## src/rtl/riscv_pkg.sv

```systemverilog
// Shared RISC-V core definitions: fetch FSM states, NOP encoding and base opcodes.
// The HALT state exists only when FETCH_MISALIGN_TRAP_EN is defined.
package riscv_pkg;

   localparam logic [31:0] NOP_INSTR = 32'h0000_0013;  // addi x0, x0, 0

   localparam logic [6:0] OP_LOAD   = 7'b0000011;
   localparam logic [6:0] OP_STORE  = 7'b0100011;
   localparam logic [6:0] OP_RTYPE  = 7'b0110011;
   localparam logic [6:0] OP_BRANCH = 7'b1100011;

   typedef enum logic [1:0] {
      IDLE,
      FETCH,
      HOLD
`ifdef FETCH_MISALIGN_TRAP_EN
      , HALT
`endif
   } fetch_state_t;

endpackage

```

## src/rtl/instr_fetch_pc_next.sv

```systemverilog
// Next-PC selection: branch target when the decoder's branch meets the ALU zero
// flag, otherwise the sequential address. All sums wrap modulo 2^XLEN.
module pc_next #(
   parameter int XLEN = 32
) (
   input  logic [XLEN-1:0] pc,
   input  logic [XLEN-1:0] imm_ext,
   input  logic            branch,
   input  logic            zero,
   output logic [XLEN-1:0] target,
   output logic            pcsrc
);

   assign pcsrc  = branch & zero;
   assign target = pcsrc ? (pc + imm_ext) : (pc + XLEN'(4));

endmodule

```

## src/rtl/instr_fetch.sv

```systemverilog
// Instruction fetch stage: PC register plus req/ack handshake with instruction memory.
// Optional FETCH_MISALIGN_TRAP_EN halts fetch on a misaligned target instead of masking it.
module instr_fetch
   import riscv_pkg::*;
#(
   parameter int              XLEN     = 32,
   parameter logic [XLEN-1:0] RESET_PC = 32'h0000_0000
) (
   input  logic            clk,
   input  logic            rst,
   output logic            imem_req,
   output logic [XLEN-1:0] imem_addr,
   input  logic            imem_ack,
   input  logic [31:0]     imem_rdata,
   input  logic            branch,
   input  logic            zero,
   input  logic [XLEN-1:0] imm_ext,
   input  logic            retire,
   output logic            instr_valid,
   output logic [31:0]     instr,
   output logic [6:0]      op,
   output logic [XLEN-1:0] pc,
   output logic [XLEN-1:0] pc_plus4
`ifdef FETCH_MISALIGN_TRAP_EN
   ,
   output logic            misalign
`endif
);

   fetch_state_t    state;
   logic [XLEN-1:0] target;
   logic            pcsrc;

   pc_next #(.XLEN(XLEN)) u_pc_next (
      .pc      (pc),
      .imm_ext (imm_ext),
      .branch  (branch),
      .zero    (zero),
      .target  (target),
      .pcsrc   (pcsrc)
   );

   assign imem_addr = pc;
   assign op        = instr[6:0];
   assign pc_plus4  = pc + XLEN'(4);

   // NOTE: every register here is state, so only non-blocking assignments are used;
   // the reset branch is asynchronous and must be the first test in the block.
   always_ff @(posedge clk or posedge rst) begin
      if (rst) begin
         state       <= IDLE;
         pc          <= RESET_PC;
         instr       <= NOP_INSTR;
         instr_valid <= 1'b0;
         imem_req    <= 1'b0;
`ifdef FETCH_MISALIGN_TRAP_EN
         misalign    <= 1'b0;
`endif
      end else begin
         case (state)
            IDLE: begin
               imem_req <= 1'b1;
               state    <= FETCH;
            end

            FETCH: begin
               if (imem_ack) begin
                  instr       <= imem_rdata;
                  instr_valid <= 1'b1;
                  imem_req    <= 1'b0;
                  state       <= HOLD;
               end
            end

            HOLD: begin
               if (retire) begin
                  instr_valid <= 1'b0;
`ifdef FETCH_MISALIGN_TRAP_EN
                  // Only a taken branch can produce a misaligned target.
                  if (pcsrc && (target[1:0] != 2'b00)) begin
                     misalign <= 1'b1;
                     state    <= HALT;
                  end else begin
                     pc       <= target;
                     imem_req <= 1'b1;
                     state    <= FETCH;
                  end
`else
                  // Sequential targets are aligned by construction; mask branch offsets.
                  pc       <= pcsrc ? {target[XLEN-1:2], 2'b00} : target;
                  imem_req <= 1'b1;
                  state    <= FETCH;
`endif
               end
            end

`ifdef FETCH_MISALIGN_TRAP_EN
            HALT: begin
               imem_req    <= 1'b0;
               instr_valid <= 1'b0;
            end
`endif

            default: begin
               imem_req    <= 1'b0;
               instr_valid <= 1'b0;
               state       <= IDLE;
            end
         endcase
      end
   end

endmodule

```

## config.mk

```make
export PLATFORM = asap7
export DESIGN_NAME = instr_fetch
export DESIGN_NICKNAME = d
export VERILOG_FILES = /design/src/rtl/riscv_pkg.sv /design/src/rtl/instr_fetch_pc_next.sv /design/src/rtl/instr_fetch.sv
export SDC_FILE = /design/constraint.sdc
export NUM_CORES = 1
export LEC_CHECK = 0
export ABC_CLOCK_PERIOD_IN_PS = 1410
export BUFFER_PORTS_ARGS = -buffer_cell BUFx2_ASAP7_75t_R
export CAP_MARGIN = 20
export CORE_ASPECT_RATIO = 1.4
export CORE_MARGIN = 0.75
export CORE_UTILIZATION = 50
export CORNER = TC
export CTS_CLUSTER_SIZE = 10
export DETAILED_ROUTE_END_ITERATION = 10
export PLACE_DENSITY = 0.77
export SYNTH_ARGS = -nofsm -noshare
export SYNTH_HDL_FRONTEND = slang
export SYNTH_SLANG_ARGS = --single-unit
```

## constraint.sdc

```tcl
# times in ps, capacitances in fF
create_clock -name clk -period 1410 [get_ports clk]
set_input_delay 211.5 -clock clk [delete_from_list [all_inputs] [get_ports clk]]
set_output_delay 211.5 -clock clk [all_outputs]
set_load 5 [all_outputs]
```

==> results.json, run 1 <==
{
  "grt_first_pass_wirelength_um": 3415,
  "final.fill_count": 1130,
  "detail_route.wl_per_cell_um": 1.928,
  "post-synth-top-area-fraction": 0.2567,
  "hold_path.class": "register to register",
  "crit_type": "register to output pin",
  "critical_path.cell_chain": "OR5x1 -> OR5x1 -> OR4x2 -> OR4x1 -> OR5x1 -> XNOR2x1 -> BUFx2",
  "most_common_flop_cell_mapped_by_yosys": "DFFASRHQNx1",
  "nets": 1064,
  "layout.cells.most_common": "BUFx2",
  "h-tree-depth": 3,
  "yosys.area_share.xor_xnor": 0.1205,
  "drc_markers": 0,
  "static-leakage-power_nw": 85.51,
  "synth_cell_type_count": 43,
  "setup_violations": 0,
  "peakVddDrop_mv": 1.466,
  "post-route-period-util": 0.5479,
  "cts_setup_buffers": 0,
  "post_synth.cell_area_avg_um2": 0.1206,
  "fp.dieH_um": 17.89,
  "finalWorstPathRequiredPeriod_ps": 772.5,
  "initial_core_util": 0.5079,
  "timing.critical_path.arrival_ps": 561,
  "outcome": "completed",
  "gp_congestion": 0.5897,
  "worst_setup_sp_type": "register",
  "cts_buffers": 9,
  "yosys_register_bits": 65,
  "cts_sinks": 65,
  "finClkSkew_ps": 5.591,
  "finalHoldViolCount": 0,
  "detail-route-antenna-nets": 0,
  "synth_compound_gate_area_share": 0.2342,
  "antenna_cells_inserted": 0,
  "cp_slowest_stage_delay_ps": 90,
  "worstReg2RegStart": "imem_addr[2]",
  "m2Wirelength_um": 738,
  "simple_gate_fraction_of_synth_area": 0.2582,
  "utilization": 0.5960,
  "grt_overflow_total": 0,
  "place_inst": 1102,
  "dr_wl_m4_um": 217,
  "crit_start": "imem_addr[2]",
  "worst_slew_pin_slew_ps": 240.1,
  "power_mw": 0.5422,
  "worst_setup_hold_path_clk_slew_ps": 24,
  "timing.critical_path.to_type": "output pin",
  "cts_max_path_buffers": 2,
  "fp.coreArea_um2": 189.0,
  "finalSetupTns_ps": 0,
  "ports": 207,
  "maximum_fanout_count_along_the_critical_path": 9,
  "synth.yosys.warnings": 1,
  "cap_viol_max_count": 0,
  "final-instance-count-excl-fill": 1117,
  "die_w_um": 13.21,
  "cts_tree": "done",
  "cts-root-buf": "BUFx4",
  "netlist_instances": 796,
  "worst-r2r-setup-slack_ps": 841,
  "post_drt_via_cell_ratio": 6.992,
  "row_count": 60,
  "grt_start_max_net_pins": 66,
  "fraction_of_the_yosys_area_taken_by_sequential_cells": 0.2567,
  "rsz0062_at_grt": "no",
  "synthAdderAreaFrac": 0.02127,
  "detailed_route_iter0_violations": 165,
  "worst_hold_startpoint": "instr_valid",
  "worst_path_max_delay_cell": "DFFASRHQNx1",
  "critPathRequiredTime_ps": 1199,
  "power_density_nw_per_um2": 4814,
  "cts_hold_repair.buffers": 0,
  "num_vias": 7810,
  "via_count_of_the_first_global_routing_pass": 7239,
  "drt_pre_antenna_iters": 4,
  "worstSkewPairLatency_ps": 65,
  "area_growth_synth_to_finish_pct": 17.33,
  "most-common-layout-cells": "BUFx2, INVx1, TIEHIx1, DFFASRHQNx1, AND2x2",
  "cpMostUsedCell": "OR5x1",
  "ys_async_sr_fraction": 1.000,
  "cts-resized-gates": 0,
  "timing.final.max_slew_violations": 0,
  "route.m3.wl_um": 1125,
  "combinational_family_with_the_most_area_after_synthesis": "simple AND/OR/NAND/NOR gates",
  "synthDominantAreaCellType": "DFFASRHQNx1",
  "grt_util_all_layers": 0.1099,
  "io_buffers": 198,
  "dpl.hpwl_um": 1642,
  "max_slew_margin": 0.2497,
  "die_area_um2": 236.3,
  "maximum_frequency_from_static_timing_analysis_mhz": 1294,
  "totalWireLength_um": 2154,
  "synth.cell_area_um2": 95.98,
  "post_route_cells_drive_above_1_share": 0.4845,
  "synth.area.top_cells": "DFFASRHQNx1, XNOR2x2, BUFx2, OA21x2, AND2x2"
}
-- routing by layer --
metal,up-vias,track usage,part of all wire
M5,0,0.02887,0.034
M3,532,0.2443,0.52
M4,97,0.02917,0.10
M6,0,0,0
M7,-,0,0
M2,4182,0.2297,0.34
M1,2999,-,-
-- flip-flops by register name, indices dropped and copies added, names as in the netlist --
name and flops:
instr 32, instr_valid 1, imem_addr 30, state 2
-- kinds of logic after synthesis --
logic type / count (synthesis)
buffers and inverters: 177
adders and majority gates: 15
AOI/OAI and AO/OA: 194
other: 2
and+or+nand+nor: 271
DFF: 65
xor gates and xnor gates: 72
-- cells in the mapped netlist (2+ instances only) --
cell type	n
INVx1	90
AOI21x1	7
AO21x1	37
BUFx2	84
OR4x1	22
AND2x2	63
AND3x1	32
OA31x2	5
NAND3x1	3
OR3x1	36
OA22x2	2
AO22x1	8
DFFASRHQNx1	65
NAND2x1	61
NOR2x1	11
AOI22x1	3
OR5x1	7
MAJx2	14
AO221x1	8
OAI21x1	24
OR2x2	19
AND4x1	14
OA211x2	29
XNOR2x2	62
AO32x1	5
OA21x2	55
AO31x2	2
AOI211x1	4
BUFx3	2
XOR2x2	9
-- worst paths after layout --
| path | cells past startpoint | end |
|---|---|---|
| worst max-delay path | 7 | pc_plus4[31] |
| worst min-delay path | 2 | instr_valid |
| worst max register to register | 9 | imem_addr[30] |
| worst min register to register | 2 | instr_valid |
| max in group asynchronous | 3 | instr[1] |
| min in group asynchronous | 3 | instr[16] |
-- final cells by class --
cell class              instances  area (µm²)  area share
clock buffers                  11       1.327     0.01178
clock inverters                 4      0.3062    0.002719
inverters                      90       3.951     0.03509
multi-input cells             552       60.87      0.5405
flip-flops and latches         65       24.64      0.2188
well taps                     120       3.499     0.03107
tie cells                      72       3.149     0.02796
repair buffers                203       14.87      0.1321
-- power breakdown --
| part | internal [mW] | switching, mW | total, mW |
|---|---|---|---|
| Clock | 0.0186 | 0.0209 | 0.0394 |
| Combinational | 0.166 | 0.216 | 0.382 |
| Sequential | 0.0903 | 0.0308 | 0.121 |
-- worst max-delay path: cells and delay by family (launching register included) --
kind,cells,cell delay [ps]
buffers and inverters,1,30
and+or+nand+nor,5,343
xor gates and xnor gates,1,26
DFF,1,90
-- metrics by stage --
stage                     hold WS (ps)  cell area [µm²]  setup slack, ps
final                            67.49            112.6            637.5
after global routing             68.58            112.6            622.3
after CTS                        67.90            112.6            638.8
after detailed placement         68.42            111.0            712.0
after global placement           68.02            111.0            713.0
after floorplan                  67.56            99.04            750.2
No activity file was read; power rests on OpenSTA's default activity.
==> run 2, diff against run 1 <==
- ABC_CLOCK_PERIOD_IN_PS: 1410 -> 775
- clock period: 1410 -> 775 ps (I/O delays scaled with it)
==> results.json, run 2 (synthesis results as in run 1) <==
{
  "cts-resized-gates": 0,
  "ports": 207,
  "timing.hold.ws_ps": 68.25,
  "place_inst": 1102,
  "cts_tree": "done",
  "power.share.switching": 0.4920,
  "post_route_cells_drive_above_1_share": 0.4845,
  "setup_violations": 0,
  "peakVddDrop_mv": 2.631,
  "drc_markers": 0,
  "cts_hold_repair.buffers": 0,
  "maximum_frequency_from_static_timing_analysis_mhz": 1486,
  "post_drt_via_cell_ratio": 7.020,
  "worstSkewPairLatency_ps": 65,
  "timing.critical_path.arrival_ps": 557,
  "antenna_cells_inserted": 0,
  "final-instance-count-excl-fill": 1117,
  "pre_cts_setup_slack_ps": 174.9,
  "combPwrFrac": 0.700,
  "totalWireLength_um": 2169,
  "finalWorstPathRequiredPeriod_ps": 673.0,
  "largest-register": "instr",
  "internal_power_mw": 0.5044,
  "grt_overflow_total": 0,
  "detail_route.wl_per_cell_um": 1.942,
  "rsz0062_at_grt": "no",
  "fp.dieH_um": 17.89,
  "die_w_um": 13.21,
  "hold_path.class": "register to register",
  "gp_congestion": 0.5902,
  "fp.coreArea_um2": 189.0,
  "layout.cells.most_common": "BUFx2",
  "largest_register_ff_count": 32,
  "dpl.hpwl_um": 1657,
  "crit_type": "register to output pin",
  "worst_slew_pin_slew_ps": 228.4,
  "detailed_route_iter0_violations": 138,
  "most-common-layout-cells": "BUFx2, INVx1, TIEHIx1, DFFASRHQNx1, AND2x2",
  "detail-route-antenna-nets": 0,
  "finalSetupTns_ps": 0,
  "fin_ws_ps": 102.0,
  "row_count": 60,
  "nets": 1064,
  "power_density_nw_per_um2": 8806,
  "max_slew_margin": 0.2862,
  "grt_util_all_layers": 0.1109,
  "cts_sinks": 65,
  "h-tree-depth": 3,
  "cts-root-buf": "BUFx4",
  "finalHoldViolCount": 0,
  "final.fill_count": 1075,
  "outcome": "completed",
  "power_mw": 0.9930,
  "grt_start_max_net_pins": 66,
  "cap_viol_max_count": 0,
  "timing.critical_path.to_type": "output pin",
  "static-leakage-power_nw": 85.76,
  "via_count_of_the_first_global_routing_pass": 7297,
  "die_area_um2": 236.3,
  "maximum_fanout_count_along_the_critical_path": 9,
  "grt_first_pass_wirelength_um": 3446,
  "worst_setup_sp_type": "register",
  "critPathRequiredTime_ps": 659,
  "cts_buffers": 9,
  "drt_pre_antenna_iters": 4,
  "post-route-period-util": 0.8683,
  "worst_setup_hold_path_clk_slew_ps": 24,
  "p_sw_mw": 0.4885,
  "area_growth_synth_to_finish_pct": 17.48,
  "io_buffers": 198,
  "initial_core_util": 0.5079,
  "timing.final.max_slew_violations": 0,
  "sequentialPowerShare": 0.222,
  "cts_max_path_buffers": 2,
  "cts_setup_buffers": 0,
  "clkPwrFrac": 0.078,
  "finClkSkew_ps": 5.517,
  "num_vias": 7841
}
run 2: layout make-up:
type | count | area (µm²) | area share
sequential | 65 | 24.64 | 0.2185
clock buffer | 12 | 1.531 | 0.01358
timing repair buffer | 203 | 14.87 | 0.1319
tie | 72 | 3.149 | 0.02793
inverter | 90 | 3.951 | 0.03504
tap | 120 | 3.499 | 0.03103
clock inverter | 3 | 0.2479 | 0.002198
multi-input combinational | 552 | 60.87 | 0.5398
run 2: worst paths after layout:
| kind | startpoint | endpoint | slack [ps] | depth (start not counted) |
|---|---|---|---|---|
| hold / removal | instr_valid | instr_valid | 68 | 2 |
| min in group asynchronous | rst | instr[15] | 113 | 3 |
| max in group asynchronous | rst | instr[0] | 576 | 3 |
| setup reg to reg | imem_addr[5] | imem_addr[30] | 213 | 9 |
| hold reg to reg | instr_valid | instr_valid | 68 | 2 |
| setup / recovery | imem_addr[5] | pc_plus4[31] | 102 | 7 |
run 2: power groups by stage:
stage / logic, mW / clock network (mW) / registers [mW]
CTS: 0.696 / 0.0792 / 0.220
detailed placement: 0.693 / 0 / 0.223
floorplan: 0.598 / 0 / 0.204
finish: 0.695 / 0.0773 / 0.220
global route: 0.720 / 0.0823 / 0.225
global placement: 0.691 / 0 / 0.222
run 2: worst max-delay path: stages (launching register included):
cell	delay (ps)
DFFASRHQNx1	87
OR5x1	78
OR5x1	69
OR4x2	64
OR4x1	69
OR5x1	61
XNOR2x1	27
BUFx2	31
run 2: per-stage QoR:
step                instance area [µm²]    util
floorplan                         99.04       -
global placement                  111.0  0.5873
detailed placement                111.0  0.5873
CTS                               112.8  0.5968
global route                      112.8  0.5968
finish                            112.8  0.5968
run 2: per-layer routing:
layer,wire length [µm],vias up,GRT usage,part of all wire
M6,0,0,0,0
M2,750,4254,0.2327,0.35
M3,1125,481,0.2408,0.52
M1,-,3000,-,-
M7,0,-,0,0
M5,86,0,0.03360,0.040
M4,207,106,0.03152,0.095
==> run 3, diff against run 2 <==
- ABC_AREA: unset -> 1
==> results.json, run 3 <==
{
  "most_common_flop_cell_mapped_by_yosys": "DFFASRHQNx1",
  "worst_hold_startpoint": "imem_rdata[27]",
  "finalSetupTns_ps": 0,
  "grt_first_pass_wirelength_um": 3672,
  "fp.coreArea_um2": 203.4,
  "grt_overflow_total": 0,
  "io_buffers": 198,
  "ff_latch_area_um2": 24.64,
  "worstSkewPairLatency_ps": 66,
  "die_w_um": 13.66,
  "cts_max_path_buffers": 2,
  "final_design_area_no_fill_um2": 120.5,
  "synth.area.top_cells": "DFFASRHQNx1, AOI21x1, NOR2x1, OAI21x1, NAND2x1",
  "cts_buffers": 9,
  "cts_sinks": 65,
  "critical-path-top-delay-family": "simple AND/OR/NAND/NOR gates",
  "synth_cell_type_count": 37,
  "outcome": "completed",
  "m2Wirelength_um": 780,
  "crit_start": "imem_addr[2]",
  "worst_setup_hold_path_clk_slew_ps": 25,
  "cts-root-buf": "BUFx4",
  "layout.cells.most_common": "BUFx2",
  "synth.yosys.warnings": 1,
  "post_route_cells_drive_above_1_share": 0.3071,
  "antenna_cells_inserted": 0,
  "hold_path.class": "input pin to register",
  "fp.dieH_um": 18.53,
  "cts_hold_repair.buffers": 0,
  "synth_most_common_cell": "NOR2x1",
  "maximum_fanout_count_along_the_critical_path": 7,
  "post-synth-top-area-fraction": 0.2380,
  "setup_violations": 0,
  "yosys_register_bits": 65,
  "row_count": 62,
  "global_route.usage.m2": 0.2303,
  "timing.critical_path.to_type": "output pin",
  "netlist_instances": 877,
  "detailed_route_iter0_violations": 72,
  "ys_async_sr_fraction": 1.000,
  "finalHoldViolCount": 0,
  "h-tree-depth": 3,
  "global_routing_usage_on_m3": 0.2538,
  "route.m3.wl_um": 1236,
  "area_of_combinational_cells_with_multiple_inputs_um2": 66.94,
  "nets": 1160,
  "crit_type": "register to output pin",
  "die_area_um2": 253.1,
  "via_count_of_the_first_global_routing_pass": 7679,
  "worstReg2RegStart": "state[1]",
  "worst_setup_sp_type": "register",
  "cap_viol_max_count": 0,
  "detail-route-antenna-nets": 0,
  "synthDominantAreaCellType": "DFFASRHQNx1",
  "final.fill_count": 1204,
  "static-leakage-power_nw": 80.53,
  "worst_path_max_delay_cell": "DFFASRHQNx1",
  "commonest_cells_in_the_synthesized_netlist": "NOR2x1, AOI21x1, INVx1",
  "buffering_stage_count_on_the_worst_path_with_inverters_included": 1,
  "timing.final.max_slew_violations": 0,
  "m4_usage": 0.02314,
  "drc_markers": 0,
  "num_vias": 7957,
  "finClkSkew_ps": 4.298,
  "gp_congestion": 0.5898,
  "dpl.hpwl_um": 1942,
  "most-common-layout-cells": "BUFx2, NOR2x1, AOI21x1, INVx1, NAND2x1",
  "post_synth.cell_area_avg_um2": 0.1181,
  "dr_wl_m4_um": 169,
  "synth.cell_area_um2": 103.5,
  "grt_util_all_layers": 0.1150,
  "power_mw": 1.171,
  "post-route-period-util": 0.6872,
  "max_slew_margin": 0.3055,
  "largest-register": "instr",
  "worst_slew_pin_slew_ps": 222.2,
  "detail_route.wl_per_cell_um": 1.929,
  "cts-resized-gates": 0,
  "area_growth_synth_to_finish_pct": 16.33,
  "critical_path.cell_chain": "NOR2x2 -> NAND3x2 -> NOR2x2 -> NAND3x2 -> NOR3x1 -> XOR2x2 -> BUFx2",
  "drt_pre_antenna_iters": 4,
  "cp_slowest_stage_delay_ps": 93,
  "fraction_of_the_yosys_area_taken_by_sequential_cells": 0.2380,
  "peakVddDrop_mv": 4.219,
  "timing.critical_path.arrival_ps": 416,
  "maximum_frequency_from_static_timing_analysis_mhz": 1878,
  "rsz0062_at_grt": "no",
  "totalWireLength_um": 2350,
  "cts_setup_buffers": 0,
  "finalWorstPathRequiredPeriod_ps": 532.6,
  "worst-r2r-setup-slack_ps": 363,
  "placed_cell_area_um2": 118.9,
  "grt_start_max_net_pins": 66,
  "largest_register_ff_count": 32,
  "initial_core_util": 0.5091,
  "post_drt_via_cell_ratio": 6.533,
  "cts_tree": "done",
  "gr-max-usage-layer": "M3",
  "power_density_nw_per_um2": 9717,
  "critPathRequiredTime_ps": 659,
  "ports": 207
}
-- run 3: per-stage QoR --
step / instances / utilization / hold WS (ps) / setup WS, ps
2_1_floorplan: 947 / - / 70.09 / 339.1
3_3_place_gp: 1202 / 0.5848 / 69.32 / 316.2
3_5_place_dp: 1202 / 0.5848 / 72.35 / 316.0
4_1_cts: 1218 / 0.5923 / 65.77 / 242.7
5_1_grt: 1218 / 0.5923 / 63.37 / 227.9
6_report: 1218 / 0.5923 / 67.52 / 242.4
-- run 3: kinds of logic after synthesis --
logic type,synth area share
flops,0.2380
xor+xnor,0.09617
buf+inv,0.1148
fa+ha+maj,0.001971
compound gates,0.2825
other cells,0.0008448
simple gates,0.2658
-- run 3: path summary, 6_finish.rpt --
check | cells after the start | end
setup / recovery | 7 | pc_plus4[27]
hold / removal | 2 | instr[27]
setup reg to reg | 8 | imem_addr[24]
hold reg to reg | 2 | instr_valid
max in group asynchronous | 3 | instr[0]
min in group asynchronous | 3 | instr[25]
-- run 3: per-layer routing --
layer  part of all wire  vias up
M7                    0        -
M6                    0        0
M5                0.070        0
M4                0.072      159
M3                 0.53      425
M2                 0.33     4278
M1                    -     3095
-- run 3: cell type report --
cell class,instances,share of cell area
Clock buffer,10,0.008230
Clock inverter,6,0.004357
Inverter,121,0.04757
Multi-Input combinational cell,617,0.5557
Sequential cell,65,0.2046
Tap cell,124,0.03002
Tie cell,72,0.02614
Timing Repair Buffer,203,0.1235
-- run 3: power breakdown --
| group | total [mW] | internal (mW) | switching [mW] |
|---|---|---|---|
| combinational | 0.876 | 0.304 | 0.572 |
| sequential | 0.226 | 0.166 | 0.0597 |
| clock | 0.0684 | 0.0259 | 0.0425 |
| total | 1.17 | 0.497 | 0.674 |
